`config.mk`:
```
export PLATFORM = asap7
export DESIGN_NAME = fpga_cfg_loader
export DESIGN_NICKNAME = d
export VERILOG_FILES = /design/src/rtl/fpga_cfg_loader.sv
export SDC_FILE = /design/constraint.sdc
export NUM_CORES = 1
export LEC_CHECK = 0
export BUFFER_PORTS_ARGS = -buffer_cell BUFx3_ASAP7_75t_R
export CAP_MARGIN = 10
export CORE_MARGIN = 1
export CORE_UTILIZATION = 33
export CORNER = BC
export CTS_BUF_LIST = BUFx4_ASAP7_75t_R BUFx8_ASAP7_75t_R
export DETAILED_ROUTE_END_ITERATION = 8
export GPL_TIMING_DRIVEN = 0
export SLEW_MARGIN = 40
export SYNTH_ARGS = -nofsm -noshare
export SYNTH_HDL_FRONTEND = slang
export SYNTH_SLANG_ARGS = --single-unit
```
`constraint.sdc`:
```
# times in ps, capacitances in fF
create_clock -name clk -period 330 [get_ports clk]
set_clock_uncertainty 5 [all_clocks]
set_input_delay 33 -clock clk [delete_from_list [all_inputs] [get_ports clk]]
set_output_delay 33 -clock clk [all_outputs]
set_load 0.5 [all_outputs]
```
`src/rtl/fpga_cfg_loader.sv`:
```
// fpga_cfg_loader
//
// Loads the fabric configuration chain (ccff) of fpga_top from a byte stream
// arriving over the narrow TT3 input port.
//
// How it works:
//   - Bytes are accepted one at a time over a valid/ready handshake.
//   - Each byte is shifted out MSB first on ccff_head_o, one bit per prog_clk
//     period.
//   - After CHAIN_LEN bits, the first bit of the stream must come back out of
//     ccff_tail_i.
//   - The fabric user logic is kept in reset until a load has been verified.
//
// Ports:
//   clk            system clock, all state on the rising edge
//   rst_n          asynchronous active-low reset
//   start          one-cycle load request, ignored while busy
//   byte_in        configuration byte, shifted MSB first
//   byte_valid     byte_in holds a valid byte
//   byte_ready     loader accepts a byte (transfer on byte_valid && byte_ready)
//   prog_clk_o     configuration clock to fpga_top.prog_clk
//   ccff_head_o    serial configuration data to fpga_top.ccff_head
//   ccff_tail_i    chain output from fpga_top.ccff_tail
//   fabric_rst_n_o active-low reset to the fabric user logic
//   busy           load in progress
//   done           last load completed and verified (level)
//   err            last load failed the loopback check (level)
module fpga_cfg_loader #(
  parameter int CHAIN_LEN = 64,
  parameter int CLK_DIV   = 2,
  parameter int CNT_W     = 16
) (
  input  logic       clk,
  input  logic       rst_n,
  input  logic       start,
  input  logic [7:0] byte_in,
  input  logic       byte_valid,
  output logic       byte_ready,
  output logic       prog_clk_o,
  output logic       ccff_head_o,
  input  logic       ccff_tail_i,
  output logic       fabric_rst_n_o,
  output logic       busy,
  output logic       done,
  output logic       err
);

  localparam int               DIV_W      = (CLK_DIV > 1) ? $clog2(CLK_DIV) : 1;
  localparam logic [DIV_W-1:0] DIV_LAST   = DIV_W'(CLK_DIV - 1);
  localparam logic [CNT_W-1:0] CHAIN_BITS = CNT_W'(CHAIN_LEN);

  typedef enum logic [2:0] {
    IDLE,
    FETCH,
    SHIFT_LO,
    SHIFT_HI,
    VERIFY,
    DONE,
    FAIL
  } state_t;

  state_t           state;

  // The bit currently on ccff_head_o is held in the output register itself,
  // so the shift register only keeps the bits still waiting to go out.
  logic [6:0]       shreg;
  logic [CNT_W-1:0] bit_cnt;
  logic [CNT_W-1:0] bit_cnt_nxt;
  logic [3:0]       bits_left;
  logic [DIV_W-1:0] div_cnt;
  logic             first_bit;
  logic             verify_wait;

  assign bit_cnt_nxt = bit_cnt + 1'b1;

  always_ff @(posedge clk or negedge rst_n) begin
    if (!rst_n) begin
      state          <= IDLE;
      shreg          <= '0;
      bit_cnt        <= '0;
      bits_left      <= '0;
      div_cnt        <= '0;
      first_bit      <= 1'b0;
      verify_wait    <= 1'b0;
      byte_ready     <= 1'b0;
      prog_clk_o     <= 1'b0;
      ccff_head_o    <= 1'b0;
      fabric_rst_n_o <= 1'b0;
      busy           <= 1'b0;
      done           <= 1'b0;
      err            <= 1'b0;
    end else begin
      case (state)
        // A finished or failed load restarts exactly like a fresh one.
        // The fabric goes back into reset as soon as the new load begins.
        IDLE, DONE, FAIL: begin
          if (start) begin
            state          <= FETCH;
            done           <= 1'b0;
            err            <= 1'b0;
            busy           <= 1'b1;
            fabric_rst_n_o <= 1'b0;
            bit_cnt        <= '0;
            bits_left      <= '0;
            byte_ready     <= 1'b1;
          end
        end

        // Stall here with prog_clk low for as long as the source needs.
        FETCH: begin
          if (byte_valid && byte_ready) begin
            shreg       <= byte_in[6:0];
            ccff_head_o <= byte_in[7];
            bits_left   <= 4'd8;
            byte_ready  <= 1'b0;
            div_cnt     <= '0;
            state       <= SHIFT_LO;
            if (bit_cnt == '0) begin
              first_bit <= byte_in[7];
            end
          end
        end

        SHIFT_LO: begin
          if (div_cnt == DIV_LAST) begin
            div_cnt    <= '0;
            prog_clk_o <= 1'b1;
            state      <= SHIFT_HI;
          end else begin
            div_cnt <= div_cnt + 1'b1;
          end
        end

        // The next bit is presented on the same edge that drops prog_clk,
        // so ccff_head_o never moves while prog_clk is high.
        // The chain-length test comes before the byte-empty test.
        // That way the unused tail bits of a partial last byte are dropped.
        SHIFT_HI: begin
          if (div_cnt == DIV_LAST) begin
            div_cnt    <= '0;
            prog_clk_o <= 1'b0;
            shreg      <= {shreg[5:0], 1'b0};
            bit_cnt    <= bit_cnt_nxt;
            bits_left  <= bits_left - 1'b1;
            if (bit_cnt_nxt == CHAIN_BITS) begin
              verify_wait <= 1'b0;
              state       <= VERIFY;
            end else if (bits_left == 4'd1) begin
              byte_ready <= 1'b1;
              state      <= FETCH;
            end else begin
              ccff_head_o <= shreg[6];
              state       <= SHIFT_LO;
            end
          end else begin
            div_cnt <= div_cnt + 1'b1;
          end
        end

        // One settling cycle, then the tail should echo the first bit sent.
        VERIFY: begin
          if (!verify_wait) begin
            verify_wait <= 1'b1;
          end else begin
            busy <= 1'b0;
            if (ccff_tail_i == first_bit) begin
              done           <= 1'b1;
              fabric_rst_n_o <= 1'b1;
              state          <= DONE;
            end else begin
              err   <= 1'b1;
              state <= FAIL;
            end
          end
        end

        default: state <= IDLE;
      endcase
    end
  end

endmodule
```
`asap7_excerpts/config.mk`:
```
# Excerpt of asap7/config.mk
# The design's config.mk overrides what is set with ?=.
export DONT_USE_CELLS          = *x1p*_ASAP7* *xp*_ASAP7*
export DONT_USE_CELLS          += SDF* ICG*
export PLACE_DENSITY ?= 0.60
export MIN_ROUTING_LAYER       ?= M2
export MIN_CLK_ROUTING_LAYER   ?= M4
export MAX_ROUTING_LAYER       ?= M7
```
`asap7_excerpts/tech.lef`:
```
# Excerpt of asap7/lef/asap7_tech_1x_201209.lef
LAYER M1
  TYPE ROUTING ;
  DIRECTION VERTICAL ;
  PITCH 0.036 ;
  WIDTH 0.018 ;
END M1
LAYER M2
  TYPE ROUTING ;
  DIRECTION HORIZONTAL ;
  WIDTH 0.018 ;
  PITCH 0.045 0.036 ;
END M2
LAYER M3
  TYPE ROUTING ;
  DIRECTION VERTICAL ;
  PITCH 0.036 ;
  WIDTH 0.018 ;
END M3
LAYER M4
  TYPE ROUTING ;
  DIRECTION HORIZONTAL ;
  PITCH 0.048 ;
  WIDTH 0.024 ;
END M4
LAYER M5
  TYPE ROUTING ;
  DIRECTION VERTICAL ;
  PITCH 0.048 ;
  WIDTH 0.024 ;
END M5
LAYER M6
  TYPE ROUTING ;
  DIRECTION HORIZONTAL ;
  PITCH 0.064 ;
  WIDTH 0.032 ;
END M6
LAYER M7
  TYPE ROUTING ;
  DIRECTION VERTICAL ;
  PITCH 0.064 ;
  WIDTH 0.032 ;
  TYPE ROUTING ;
  DIRECTION VERTICAL ;
END M7
# Excerpt of asap7/lef/asap7sc7p5t_28_R_1x_220121a.lef
SITE asap7sc7p5t
  CLASS CORE ;
  SIZE 0.054 BY 0.270 ;
END asap7sc7p5t
```
`asap7_excerpts/setRC.tcl`:
```
# Excerpt of asap7/setRC.tcl
# kohm/um and fF/um, for estimates until the routed wires are extracted.
set_layer_rc -layer M2 -resistance 4.62311E-02 -capacitance 1.84542E-01
set_layer_rc -layer M3 -resistance 3.63251E-02 -capacitance 1.53955E-01
set_layer_rc -layer M4 -resistance 2.03083E-02 -capacitance 1.89434E-01
set_layer_rc -layer M5 -resistance 1.93005E-02 -capacitance 1.71593E-01
set_layer_rc -layer M6 -resistance 1.18619E-02 -capacitance 1.76146E-01
set_layer_rc -layer M7 -resistance 1.25311E-02 -capacitance 1.47030E-01
set_wire_rc -signal -resistance 3.23151E-02 -capacitance 1.73323E-01
set_wire_rc -clock -resistance 5.13971E-02 -capacitance 1.44549E-01
```
`asap7_excerpts/cells.lib`:
```
/* Excerpt of the cell library that the flow read, with its values unchanged. Cells: for some kinds
   of gate, the type with the most total area after synthesis of run 1. It also covers part of the
   worst setup path after layout of run 1. Delay tables are given for some arcs of that path, cut to
   the rows and columns near its slews and loads. Where several tables fit an arc's edges, the
   slowest sets its delay; tables that set no delay on this path are left out. Units and nominal
   conditions, the same in each file, are given once. Other cells, attributes and tables are
   omitted. */
/* asap7/lib/NLDM/asap7sc7p5t_AO_RVT_FF_nldm_211120.lib.gz */
library (asap7sc7p5t_AO_RVT_FF_nldm_211120) {
  delay_model : table_lookup;
  capacitive_load_unit (1,ff);
  leakage_power_unit : "1pW";
  time_unit : "1ps";
  voltage_unit : "1V";
  input_threshold_pct_fall : 50;
  input_threshold_pct_rise : 50;
  nom_temperature : 0;
  nom_voltage : 0.77;
  output_threshold_pct_fall : 50;
  output_threshold_pct_rise : 50;
  slew_lower_threshold_pct_fall : 10;
  slew_lower_threshold_pct_rise : 10;
  slew_upper_threshold_pct_fall : 90;
  slew_upper_threshold_pct_rise : 90;
  operating_conditions (PVT_0P77V_0C) {
    process : 1;
    temperature : 0;
    voltage : 0.77;
  }
  lu_table_template (delay_template_7x7_x1) {
    variable_1 : input_net_transition;
    variable_2 : total_output_net_capacitance;
  }
  cell (AO21x1_ASAP7_75t_R) {
    area : 0.08748;
    leakage_power () {
      value : 82.0151;
    }
    pin (Y) {
      direction : output;
      function : "(A1 * A2) + (B)";
    }
    pin (A1) {
      direction : input;
      capacitance : 0.620008;
    }
    pin (A2) {
      direction : input;
      capacitance : 0.634173;
    }
    pin (B) {
      direction : input;
      capacitance : 0.634463;
    }
  }
  cell (AOI21x1_ASAP7_75t_R) {
    area : 0.11664;
    pin (Y) {
      direction : output;
      function : "(!A1 * !B) + (!A2 * !B)";
      timing () {
        related_pin : "B";
        timing_sense : negative_unate;
        timing_type : combinational;
        when : "(A1 * !A2)";
        cell_rise (delay_template_7x7_x1) {
          index_1 ("10, 20");
          index_2 ("0.72, 1.44, 2.88");
          values ( \
            "9.04459, 10.9626, 14.6989", \
            "11.4443, 13.8547, 17.8818" \
          );
        }
      }
    }
    pin (A1) {
      direction : input;
      capacitance : 1.23979;
    }
    pin (A2) {
      direction : input;
      capacitance : 1.08977;
    }
    pin (B) {
      direction : input;
      capacitance : 1.24162;
    }
  }
}
/* asap7/lib/NLDM/asap7sc7p5t_INVBUF_RVT_FF_nldm_220122.lib.gz */
library (asap7sc7p5t_INVBUF_RVT_FF_nldm_211120) {
  lu_table_template (delay_template_7x7_x1) {
    variable_1 : input_net_transition;
    variable_2 : total_output_net_capacitance;
  }
  cell (BUFx2_ASAP7_75t_R) {
    area : 0.0729;
    pin (Y) {
      direction : output;
      function : "A";
      timing () {
        related_pin : "A";
        timing_sense : positive_unate;
        timing_type : combinational;
        cell_rise (delay_template_7x7_x1) {
          index_1 ("10, 20, 40");
          index_2 ("5.76, 11.52");
          values ( \
            "20.7855, 28.5441", \
            "23.4934, 31.2509", \
            "27.2907, 35.1222" \
          );
        }
      }
    }
    pin (A) {
      direction : input;
      capacitance : 0.577042;
    }
  }
  cell (INVx1_ASAP7_75t_R) {
    area : 0.04374;
    pin (Y) {
      direction : output;
      function : "!A";
      timing () {
        related_pin : "A";
        timing_sense : negative_unate;
        timing_type : combinational;
        cell_fall (delay_template_7x7_x1) {
          index_1 ("20, 40, 80");
          index_2 ("2.88, 5.76");
          values ( \
            "14.3589, 21.2492", \
            "18.6943, 27.2499", \
            "24.021, 35.6269" \
          );
        }
      }
    }
    pin (A) {
      direction : input;
      capacitance : 0.683716;
    }
  }
}
/* asap7/lib/NLDM/asap7sc7p5t_OA_RVT_FF_nldm_211120.lib.gz */
library (asap7sc7p5t_OA_RVT_FF_nldm_211120) {
  lu_table_template (delay_template_7x7_x1) {
    variable_1 : input_net_transition;
    variable_2 : total_output_net_capacitance;
  }
  cell (OA21x2_ASAP7_75t_R) {
    area : 0.10206;
    leakage_power () {
      value : 118.393;
    }
    pin (Y) {
      direction : output;
      function : "(A1 * B) + (A2 * B)";
      timing () {
        related_pin : "B";
        timing_sense : positive_unate;
        timing_type : combinational;
        when : "(A1 * !A2)";
        cell_fall (delay_template_7x7_x1) {
          index_1 ("20, 40");
          index_2 ("1.44, 2.88");
          values ( \
            "17.225, 19.4093", \
            "21.69, 24.0173" \
          );
        }
      }
    }
    pin (A1) {
      direction : input;
      capacitance : 0.618357;
    }
    pin (A2) {
      direction : input;
      capacitance : 0.64849;
    }
    pin (B) {
      direction : input;
      capacitance : 0.636321;
    }
  }
}
/* asap7/lib/NLDM/asap7sc7p5t_SIMPLE_RVT_FF_nldm_211120.lib.gz */
library (asap7sc7p5t_SIMPLE_RVT_FF_nldm_250407) {
  lu_table_template (delay_template_7x7) {
    variable_1 : input_net_transition;
    variable_2 : total_output_net_capacitance;
  }
  cell (NAND2x1_ASAP7_75t_R) {
    area : 0.08748;
    cell_leakage_power : 73.0228;
    leakage_power () {
      value : 73.0228;
    }
    pin (Y) {
      direction : output;
      function : "(!A) + (!B)";
      timing () {
        related_pin : "B";
        timing_sense : negative_unate;
        timing_type : combinational;
        cell_rise (delay_template_7x7) {
          index_1 ("20, 40, 80");
          index_2 ("1.44, 2.88, 5.76");
          values ( \
            "12.84, 17.2648, 25.0184", \
            "16.99, 22.7989, 31.8865", \
            "23.0692, 30.6842, 42.7136" \
          );
        }
      }
    }
    pin (A) {
      direction : input;
      capacitance : 1.07898;
    }
    pin (B) {
      direction : input;
      capacitance : 1.08055;
    }
  }
}
/* asap7/lib/NLDM/asap7sc7p5t_SEQ_RVT_FF_nldm_220123.lib */
library (asap7sc7p5t_SEQ_RVT_FF_nldm_220123) {
  lu_table_template (delay_template_7x7) {
    variable_1 : input_net_transition;
    variable_2 : total_output_net_capacitance;
  }
  cell (DFFASRHQNx1_ASAP7_75t_R) {
    area : 0.37908;
    leakage_power () {
      value : 190.671;
    }
    pin (QN) {
      direction : output;
      function : "IQN";
      timing () {
        related_pin : "CLK";
        timing_sense : non_unate;
        timing_type : rising_edge;
        cell_rise (delay_template_7x7) {
          index_1 ("10, 20");
          index_2 ("1.44, 2.88, 5.76, 11.52");
          values ( \
            "42.001, 47.8334, 57.5094, 74.0094", \
            "44.7092, 50.5411, 60.2201, 76.7139" \
          );
        }
      }
    }
    pin (CLK) {
      direction : input;
      capacitance : 0.503152;
    }
    pin (D) {
      direction : input;
      capacitance : 0.623429;
    }
    pin (RESETN) {
      direction : input;
      capacitance : 0.802909;
    }
    pin (SETN) {
      direction : input;
      capacitance : 1.16446;
    }
    ff (IQN,IQNN) {
      clear : "!SETN";
      clocked_on : "CLK";
      next_state : "!D";
      preset : "!RESETN";
    }
  }
}
```
# --- The excerpt's cells in the synthesized netlist of run 1 ---
synth_cell_usage:
  columns: ["cell_type", "count", "total_area_um2"]
  rows:
  - ["DFFASRHQNx1", 39, 14.784]
  - ["NAND2x1", 25, 2.187]
  - ["OA21x2", 17, 1.735]
  - ["AO21x1", 17, 1.487]
  - ["AOI21x1", 10, 1.166]
  - ["INVx1", 25, 1.094]
  - ["BUFx2", 12, 0.875]
  - ["types not in the excerpt (25)", 109, 11.693]
  - ["all cells", 254, 35.021]

# --- Cell delays on the worst setup path of the routed design of run 1 ---
# Loads are pin plus wire capacitance. Wire resistance can move a delay away from a plain table lookup.
layout_launch:
  path_type: "reg-to-reg"
  launch_clock_arrival_ps: 42.1
layout_path_arcs:
  columns: ["cell_type", "pins", "edges", "input_wire_delay_ps", "in_slew_ps", "fanout", "load_fF", "arc_delay_ps"]
  rows:
  - ["DFFASRHQNx1", "CLK to QN", "rise to rise", 0.0, 18.0, 3, 2.90, 50.0]
  - ["BUFx2", "A to Y", "rise to rise", 0.1, 27.7, 10, 9.42, 29.4]
  - ["INVx1", "A to Y", "rise to fall", 0.8, 32.7, 6, 4.87, 22.4]
  - ["AND3x1", "C to Y", "fall to fall", 0.3, 31.7, 5, 5.24, 29.2]
  - ["NAND2x1", "B to Y", "fall to rise", 0.7, 29.8, 4, 2.96, 20.1]
  - ["BUFx2", "A to Y", "rise to rise", 0.1, 25.1, 10, 11.13, 31.0]
  - ["NAND2x1", "B to Y", "rise to fall", 1.0, 38.1, 5, 5.67, 24.3]
  - ["OA21x2", "B to Y", "fall to fall", 0.5, 34.6, 2, 2.80, 22.5]
  - ["AOI21x1", "B to Y", "fall to rise", 0.2, 12.1, 1, 0.74, 9.6]
layout_capture:
  arrival_time_ps: 284.5
  t_required_ps: 353.5
  setup_slack_ps: 69.1

==> flow_metrics.tcl, run 1 <==
set metrics [dict create \
    first_iter_violations 49 \
    hold_class "input pin to asynchronous set/reset pin" \
    arrival_ps 284 \
    irDropWorstVdd_mv 5.56 \
    synth_cell_types 32 \
    finalSetupTns_ps 0 \
    vias 2558 \
    cts_resized 0 \
    clkTransAtPathRegs_ps 18 \
    cts_setup_buffers 0 \
    grt_remaining_overflow 0 \
    syn_to_final_growth_pct 18.4 \
    path_class "flip-flop to flip-flop" \
    hold_violations 0 \
    cts.path.max_buffers 2 \
    fp.dieW_um 12.3 \
    relSlewSlack 0.703 \
    grt_max_degree 40 \
    dp_hpwl_um 491 \
    synth_seq_cells 39 \
    avgSynthCellArea_um2 0.138 \
    cts_buffers 5 \
    leakage_uw 0.0208 \
    setup_viol 0 \
    io_pins 20 \
    vias_per_cell 6.48 \
    cts_hold_buf 2 \
    die_h_um 12.3 \
    fin_crit_ps 261 \
    diodes 0 \
    drtAntennaViolNets 0 \
    core.rowCount 37 \
    tightestPinTransition_ps 95.2 \
    drc_errors 0 \
    clock-sinks 39 \
    outcome "finished clean" \
    path_cells "BUFx2 -> INVx1 -> AND3x1 -> NAND2x1 -> BUFx2 -> NAND2x1 -> OA21x2 -> AOI21x1" \
    grt_setup_unrepaired "no" \
    netlist_area_um2 35.0 \
    wl_um 672 \
    max_cap_violations 0 \
    worst_ep_required_time_ps 354 \
    routedWlPerCell_um 1.70 \
    grt_pass1_vias 2291 \
    drive_above_1_share 0.277 \
    timing.final.ws_setup_ps 69.1 \
    clkLatencyLatePin_ps 42 \
    root_buffer "BUFx4" \
    fillCellCount 548 \
    fmax_ghz 3.83 \
    h-tree-depth 2 \
    final_cell_mix "DFFASRHQNx1, TIEHIx1, INVx1, NAND2x1, BUFx3" \
    ys_warn_count 1 \
    power.density_nw_per_um2 21100 \
    max_stage_delay_ps 50 \
    syn_inst 254 \
    start_util 0.342 \
    path_max_fanout 10 \
    slowest_stage "DFFASRHQNx1" \
    die_area_um2 151 \
    track_usage 0.0561 \
    drt-pass1-iter-count 4 \
    place_congestion 0.551 \
    grt_pass1_wl_um 1100 \
    yosysSeqAreaShare 0.422 \
    startpoint_type "flip-flop" \
    drv_slew 0 \
    cts_tree "done" \
    layout.nets 333 \
    core_area_um2 102 \
    io_buffers 19 \
    post-place-ws_ps 74.0 \
    fin_crit_sh 0.791 \
    end_kind "flip-flop" \
]
Yosys cell counts (all sizes together):
master      n  area [um^2]
AOI22       2        0.292
XNOR2       2        0.321
OR3        11        0.962
OR4         9        0.919
OAI22       3        0.437
OA21       17         1.74
OA211       7        0.816
AND3       14         1.22
AND4        9        0.919
DFFASRHQN  39         14.8
AO32        4        0.467
NOR3        1        0.160
NOR2        9        0.787
OA33        1        0.146
NAND2      25         2.19
AOI221      1        0.204
AOI21      10         1.17
TIEHI       1       0.0437
AO21       17         1.49
OR2         6        0.525
AO22        1        0.131
INV        25         1.09
XOR2        3        0.481
OR5         2        0.233
BUF        14         1.11
AO31        1        0.233
OAI21       8        0.933
AND2        9        0.787
NAND3       2        0.321
AND5        1        0.117
state kept, by name (all words and copies together) (netlist names):
signal / flops
done: 1
bit_cnt: 16
ccff_head_o: 1
first_bit: 1
busy: 1
prog_clk_o: 1
verify_wait: 1
bits_left: 4
shreg: 7
err: 1
div_cnt: 1
state: 3
byte_ready: 1
worst max-delay path: cells and delay by family, from the launching register on:
kind            cells  cell delay [ps]
buf+inv             3               83
compound gates      2               32
flops               1               50
simple gates        3               74
per-stage QoR:
step                utilization  instances  hold slack, ps  power (uW)  instance area [um^2]
global placement          0.395        385            33.6         764                  40.5
floorplan                     -        292            11.1         687                  36.7
detailed placement        0.395        385            34.4         765                  40.5
global route              0.405        395            4.21         911                  41.5
finish                    0.405        395            5.00         875                  41.5
CTS                       0.405        395            4.56         879                  41.5
cell families after synthesis:
group	synth area share
AO/OA/AOI/OAI	0.230
XOR/XNOR	0.0229
buffers and inverters	0.0629
flip-flops	0.422
other	0.00125
AND/OR/NAND/NOR	0.261
power breakdown:
| part | internal, uW | switching, uW | leakage [uW] | total [uW] |
|---|---|---|---|---|
| Combinational | 231 | 259 | 0.0159 | 489 |
| Clock | 52.5 | 60.9 | 0.000614 | 113 |
| Sequential | 225 | 46.5 | 0.00431 | 272 |
final cells by class:
class | instances | area (um^2) | share of cell area
Buffer | 14 | 1.11 | 0.0267
Clock buffer | 6 | 0.685 | 0.0165
Clock inverter | 2 | 0.131 | 0.00316
Inverter | 25 | 1.09 | 0.0264
Multi-Input combinational cell | 175 | 18.0 | 0.434
Sequential cell | 39 | 14.8 | 0.357
Tap cell | 74 | 2.16 | 0.0520
Tie cell | 39 | 1.71 | 0.0411
Timing Repair Buffer | 21 | 1.81 | 0.0436
metal layers:
metal  global-route usage  wire length (um)  vias up
M7                      0                 0        -
M6                      0                 0        0
M5                 0.0168                22        0
M4                 0.0114                32       21
M3                  0.109               322       91
M2                  0.136               295     1460
M1                      -                 -      986
path summary, 6_finish.rpt:
path	startpoint	end	slack, ps	cells past startpoint
max	state[1]$_DFFE_PN0P_	bit_cnt[10]$_DFFE_PN0P_	69	8
min	rst_n	bit_cnt[14]$_DFFE_PN0P_	5	2
max reg2reg	state[1]$_DFFE_PN0P_	bit_cnt[10]$_DFFE_PN0P_	69	8
min reg2reg	shreg[2]$_DFFE_PN0P_	shreg[2]$_DFFE_PN0P_	34	1
max in group asynchronous	rst_n	first_bit$_DFFE_PN0P_	289	2
min in group clk	byte_in[0]	shreg[0]$_DFFE_PN0P_	5	3
Note: power is estimated with default switching activity, not from simulation.
==> run 2: changes to the inputs <==
--- a/config.mk
+++ b/config.mk
@@ -5,6 +5,7 @@
 export SDC_FILE = /design/constraint.sdc
 export NUM_CORES = 1
 export LEC_CHECK = 0
+export ABC_AREA = 1
 export BUFFER_PORTS_ARGS = -buffer_cell BUFx3_ASAP7_75t_R
 export CAP_MARGIN = 10
 export CORE_MARGIN = 1
==> constraint.sdc (replaced) <==
# times in ps, capacitances in fF
create_clock -name clk -period 270 [get_ports clk]
set_clock_uncertainty 5 [all_clocks]
set_input_delay 27 -clock clk [delete_from_list [all_inputs] [get_ports clk]]
set_output_delay 27 -clock clk [all_outputs]
set_load 0.5 [all_outputs]
==> run 2 against run 1 <==
Worst hold slack got worse by 3.6 ps. Die area increased by 8.9%. Non-clock buffer count did not move. Total power grew 33%. Sequential power rose by 34%. Critical endpoint is now ccff_head_o$_DFFE_PN0P_.
==> flow_metrics.tcl, run 2 <==
set metrics [dict create \
    syn_to_final_growth_pct 17.3 \
    wl_um 739 \
    finalSetupTns_ps 0 \
    die_h_um 12.8 \
    vias_per_cell 6.20 \
    cp-startpoint "bit_cnt[3]$_DFFE_PN0P_" \
    routedWlPerCell_um 1.68 \
    h-tree-depth 2 \
    clkTransAtPathRegs_ps 17 \
    power.density_nw_per_um2 25600 \
    layout_commonest_cell "INVx1" \
    multi_input_area_um2 21.0 \
    timing.final.ws_setup_ps 10.9 \
    root_buffer "BUFx4" \
    leakage_uw 0.0225 \
    start_util 0.341 \
    tightestPinTransition_ps 99.1 \
    synth_cell_types 32 \
    wl_m4_um 57 \
    core.rowCount 39 \
    synth_common_cells "INVx1, DFFASRHQNx1, NAND2x1" \
    avgSynthCellArea_um2 0.133 \
    fp.dieW_um 12.8 \
    fin_crit_sh 0.960 \
    outcome "finished clean" \
    fin_crit_ps 259 \
    fin_cells 439 \
    path_class "flip-flop to flip-flop" \
    cts_resized 0 \
    layout.nets 375 \
    drt-pass1-iter-count 4 \
    startpoint_type "flip-flop" \
    vias 2723 \
    cts_buffers 5 \
    worst_ep_required_time_ps 294 \
    relSlewSlack 0.690 \
    cts.path.max_buffers 2 \
    placed_cells 427 \
    drive_above_1_share 0.233 \
    synthTopCellsByArea "DFFASRHQNx1, NAND2x1, NOR2x1, INVx1, AND3x1" \
    irDropWorstVdd_mv 8.29 \
    r2r_slack_ps 11 \
    arrival_ps 283 \
    fillCellCount 590 \
    synthMostInstantiatedCell "INVx1" \
    grt_remaining_overflow 0 \
    ys_warn_count 1 \
    final_cell_mix "INVx1, DFFASRHQNx1, TIEHIx1, NAND2x1, NOR2x1" \
    drt-m2-wl_um 307 \
    place_congestion 0.549 \
    setup_viol 0 \
    io_pins 20 \
    syn_inst 292 \
    first_iter_violations 72 \
    regMostFlops "bit_cnt" \
    grt_pass1_wl_um 1220 \
    drc_errors 0 \
    io_buffers 19 \
    end_kind "flip-flop" \
    netlist_area_um2 38.7 \
    r2r-start "bit_cnt[3]$_DFFE_PN0P_" \
    grt_max_degree 40 \
    clkLatencyLatePin_ps 42 \
    diodes 0 \
    core_area_um2 114 \
    synth_top_area_frac 0.382 \
    synth_seq_cells 39 \
    fmax_ghz 3.86 \
    dp_hpwl_um 568 \
    largest_register_ffs 16 \
    track_usage 0.0569 \
    grt_setup_unrepaired "no" \
    path_max_fanout 5 \
    yosysSeqAreaShare 0.382 \
    post-place-ws_ps 0.718 \
    dr_wl_m3_um 364 \
    register_area_um2 14.8 \
    die_area_um2 165 \
    cts_tree "done" \
    grt_pass1_vias 2493 \
    hold_class "input pin to asynchronous set/reset pin" \
    clock-sinks 39 \
    synthArstFlopShare 1.00 \
    biggestRegsByFlops "bit_cnt (16), shreg (7), bits_left (4)" \
    synthFlopType "DFFASRHQNx1" \
    hold_violations 0 \
    yosysTopAreaCell "DFFASRHQNx1" \
    max_cap_violations 0 \
    drtAntennaViolNets 0 \
    drv_slew 0 \
]
run 2: cell count changes after synthesis, sizes merged, moves of 7 or more:
cell / delta
INV: +22
OR4: -7
OR3: -11
AND4: -7
NAND2: +12
OA21: -13
NOR2: +29
run 2: layout make-up:
type	count	share of cell area
buffer	10	0.0177
clock buffer	6	0.0135
inverter	47	0.0459
multi-input combinational	195	0.463
sequential	39	0.325
tap	78	0.0501
tie	39	0.0375
timing repair buffer	25	0.0472
run 2: metrics by stage:
step / util / power (uW) / hold slack, ps / instance area, um^2
final: 0.399 / 1160 / 1.39 / 45.4
after CTS: 0.398 / 1170 / 1.55 / 45.3
after global placement: 0.390 / 1040 / 33.5 / 44.3
after detailed placement: 0.390 / 1040 / 33.8 / 44.3
after floorplan: - / 939 / 5.10 / 40.4
after global routing: 0.399 / 1210 / 0.894 / 45.4
run 2: power by group:
part           internal, uW  switching, uW  leakage (uW)  total, uW
clock                  53.4           69.0      0.000457        122
sequential              300           65.8       0.00431        365
combinational           305            371        0.0178        676
total                   658            506        0.0225       1160
run 2: timing repair:
item | CTS | global route
hold endpoints to repair | 41 | 0
setup endpoints to repair | 1 | 2
hold buffers | 3 | 0
setup buffers | 1 | 2
run 2: layer usage:
| metal | vias up | GRT usage | share of wire |
|---|---|---|---|
| M3 | 126 | 0.114 | 0.49 |
| M7 | - | 0 | 0 |
| M1 | 1054 | - | - |
| M5 | 0 | 0.0110 | 0.015 |
| M4 | 14 | 0.0163 | 0.077 |
| M2 | 1529 | 0.136 | 0.42 |
| M6 | 0 | 0 | 0 |
run 2: worst paths after layout:
| path | end | depth (start not counted) |
|---|---|---|
| setup / recovery | ccff_head_o$_DFFE_PN0P_ | 11 |
| hold / removal | bits_left[2]$_DFFE_PN0P_ | 2 |
| setup reg to reg | ccff_head_o$_DFFE_PN0P_ | 11 |
| hold reg to reg | busy$_DFFE_PN0P_ | 1 |
| max in group asynchronous | state[1]$_DFFE_PN0P_ | 2 |
| min in group clk | bit_cnt[3]$_DFFE_PN0P_ | 3 |
run 2: cells by family after synthesis:
group,after synthesis,share of synthesized area
AO/OA/AOI/OAI,66,0.190
XOR/XNOR,11,0.0463
adder cells (fa/ha/maj),1,0.00339
buffers and inverters,57,0.0745
flip-flops,39,0.382
other,1,0.00113
AND/OR/NAND/NOR,117,0.303
run 2: worst max-delay path, stage by stage, from the launching register on:
cell and delay [ps]:
DFFASRHQNx1 50, NOR2x1 24, NAND2x2 24, NOR2x2 20, NAND3x1 25, XOR2x1 26, NOR2x2 11, NAND2x2 14
NOR2x2 12, AOI21x1 11, NAND2x1 11, NAND2x2 8
==> run 3: changes to the inputs <==
--- a/config.mk
+++ b/config.mk
@@ -6,6 +6,7 @@
 export NUM_CORES = 1
 export LEC_CHECK = 0
 export ABC_AREA = 1
+export ABC_CLOCK_PERIOD_IN_PS = 255
 export BUFFER_PORTS_ARGS = -buffer_cell BUFx3_ASAP7_75t_R
 export CAP_MARGIN = 10
 export CORE_MARGIN = 1
@@ -13,7 +14,7 @@
 export CORNER = BC
 export CTS_BUF_LIST = BUFx4_ASAP7_75t_R BUFx8_ASAP7_75t_R
 export DETAILED_ROUTE_END_ITERATION = 8
-export GPL_TIMING_DRIVEN = 0
+export GPL_TIMING_DRIVEN = 1
 export SLEW_MARGIN = 40
 export SYNTH_ARGS = -nofsm -noshare
 export SYNTH_HDL_FRONTEND = slang
==> constraint.sdc (replaced) <==
# times in ps, capacitances in fF
create_clock -name clk -period 255 [get_ports clk]
set_clock_uncertainty 5 [all_clocks]
set_input_delay 25.5 -clock clk [delete_from_list [all_inputs] [get_ports clk]]
set_output_delay 25.5 -clock clk [all_outputs]
set_load 0.5 [all_outputs]
==> run 3 against run 2 <==
Design area rose by 3.1%. Sequential power is 8.2% higher. Worst hold slack worse by 1.2 ps. Total power up 11%. Highest routed layer unchanged.
==> flow_metrics.tcl, run 3 (synthesis gave the netlist of run 2 again) <==
set metrics [dict create \
    swShare 0.427 \
    drtAntennaViolNets 0 \
    grt_remaining_overflow 0 \
    final_cell_mix "INVx1, BUFx3, DFFASRHQNx1, TIEHIx1, NAND2x1" \
    tightestPinTransition_ps 98.9 \
    worst_ep_required_time_ps 279 \
    dp_hpwl_um 603 \
    end_kind "flip-flop" \
    grt_setup_unrepaired "no" \
    startpoint_type "flip-flop" \
    grt_pass1_wl_um 1270 \
    drt-pass1-iter-count 6 \
    max_cap_violations 0 \
    core.rowCount 39 \
    setup_viol 0 \
    vias 2748 \
    clkTransAtPathRegs_ps 18 \
    first_iter_violations 61 \
    dr_wl_m3_um 382 \
    root_buffer "BUFx4" \
    drv_slew 0 \
    hold_class "input pin to asynchronous set/reset pin" \
    pwr-share-comb 0.567 \
    busiest_layer "M2" \
    biggestRegsByFlops "bit_cnt (16), shreg (7), bits_left (4)" \
    die_h_um 12.8 \
    relSlewSlack 0.691 \
    regMostFlops "bit_cnt" \
    register_area_um2 14.8 \
    layout.nets 386 \
    outcome "finished clean" \
    fin_crit_sh 0.960 \
    cts_buffers 5 \
    layout_commonest_cell "INVx1" \
    wl_m4_um 60 \
    die_area_um2 165 \
    fin_crit_ps 245 \
    core_area_um2 114 \
    finalSetupTns_ps 0 \
    multi_input_area_um2 21.1 \
    diodes 0 \
    arrival_ps 269 \
    cts_tree "done" \
    path_max_fanout 5 \
    leakage_uw 0.0245 \
    fin_util 0.412 \
    clock-sinks 39 \
    io_buffers 19 \
    drive_above_1_share 0.262 \
    power.density_nw_per_um2 27600 \
    power.share.clock 0.128 \
    cp-startpoint "bit_cnt[6]$_DFFE_PN0P_" \
    fp.dieW_um 12.8 \
    cts.path.max_buffers 2 \
    seqPwrFrac 0.305 \
    grt_pass1_vias 2586 \
    place_congestion 0.573 \
    wl_um 767 \
    use_m4 0.0158 \
    drt-m2-wl_um 312 \
    start_util 0.341 \
    m3_usage 0.120 \
    use_m2 0.142 \
    largest_register_ffs 16 \
    grt_max_degree 40 \
    track_usage 0.0594 \
    internal_power_uw 742 \
    drc_errors 0 \
    clkLatencyLatePin_ps 42 \
    io_pins 20 \
    power.switching_uw 553 \
    syn_to_final_growth_pct 20.9 \
    r2r-start "bit_cnt[6]$_DFFE_PN0P_" \
    path_class "flip-flop to flip-flop" \
    fmax_ghz 4.09 \
    routedWlPerCell_um 1.70 \
    irDropWorstVdd_mv 10.6 \
    h-tree-depth 2 \
    hold_violations 0 \
    vias_per_cell 6.08 \
    fillCellCount 589 \
]
## run 3: worst paths after layout
check                                                to  slack, ps  cells past startpoint
max in group asynchronous        bit_cnt[4]$_DFFE_PN0P_        222                      2
worst max-delay path            ccff_head_o$_DFFE_PN0P_         10                     11
worst max register to register  ccff_head_o$_DFFE_PN0P_         10                     11
worst min-delay path             bit_cnt[9]$_DFFE_PN0P_        0.2                      2
min in group clk                  first_bit$_DFFE_PN0P_          2                      3
worst min register to register         busy$_DFFE_PN0P_         33                      1
## run 3: worst max-delay path: stages, from the launching register on
cell and delay, ps:
DFFASRHQNx1 55, INVx1 18, NAND2x1 17, NOR2x2 18, NAND3x1 21, XOR2x1 27
NOR2x2 14, NAND2x2 14, NOR2x2 11, AOI21x1 11, NAND2x1 11, NAND2x2 8
## run 3: repair_timing
| item | CTS | global route |
|---|---|---|
| endpoints found under the setup margin | 0 | 1 |
| hold buffers | 4 | 0 |
| resized for setup | 0 | 1 |
| setup buffers | 0 | 1 |
| hold endpoints to repair | 42 | 0 |
## run 3: final cells by class
type | count | share of cell area
Inverter | 47 | 0.0445
Tie cell | 39 | 0.0364
Timing Repair Buffer | 46 | 0.0847
Clock buffer | 7 | 0.0184
Tap cell | 78 | 0.0486
Multi-Input combinational cell | 195 | 0.450
Sequential cell | 39 | 0.316
Clock inverter | 1 | 0.00187
## run 3: through the flow
stage / area (um^2) / instances / worst slack (ps) / hold slack, ps / power, uW
after CTS: 46.7 / 451 / 8.99 / 1.89 / 1300
after detailed placement: 45.5 / 439 / 12.2 / 33.5 / 1130
after global routing: 46.8 / 452 / 0.648 / 0.876 / 1350
after global placement: 45.5 / 439 / 15.2 / 33.4 / 1130
final: 46.8 / 452 / 10.2 / 0.200 / 1300
after floorplan: 40.4 / 330 / 5.46 / 3.60 / 994
## run 3: routing by layer
| metal | vias to the layer above | share of wire |
|---|---|---|
| M1 | 1078 | - |
| M2 | 1541 | 0.41 |
| M3 | 116 | 0.50 |
| M4 | 13 | 0.078 |
| M5 | 0 | 0.014 |
| M6 | 0 | 0 |
| M7 | - | 0 |
## run 3: power by group through the flow
| stage | logic (uW) | clock network (uW) | registers (uW) |
|---|---|---|---|
| after global placement | 728 | 0 | 400 |
| after global routing | 774 | 177 | 401 |
| after floorplan | 605 | 0 | 389 |
| after detailed placement | 732 | 0 | 400 |
| final | 734 | 166 | 395 |
| after CTS | 735 | 169 | 395 |
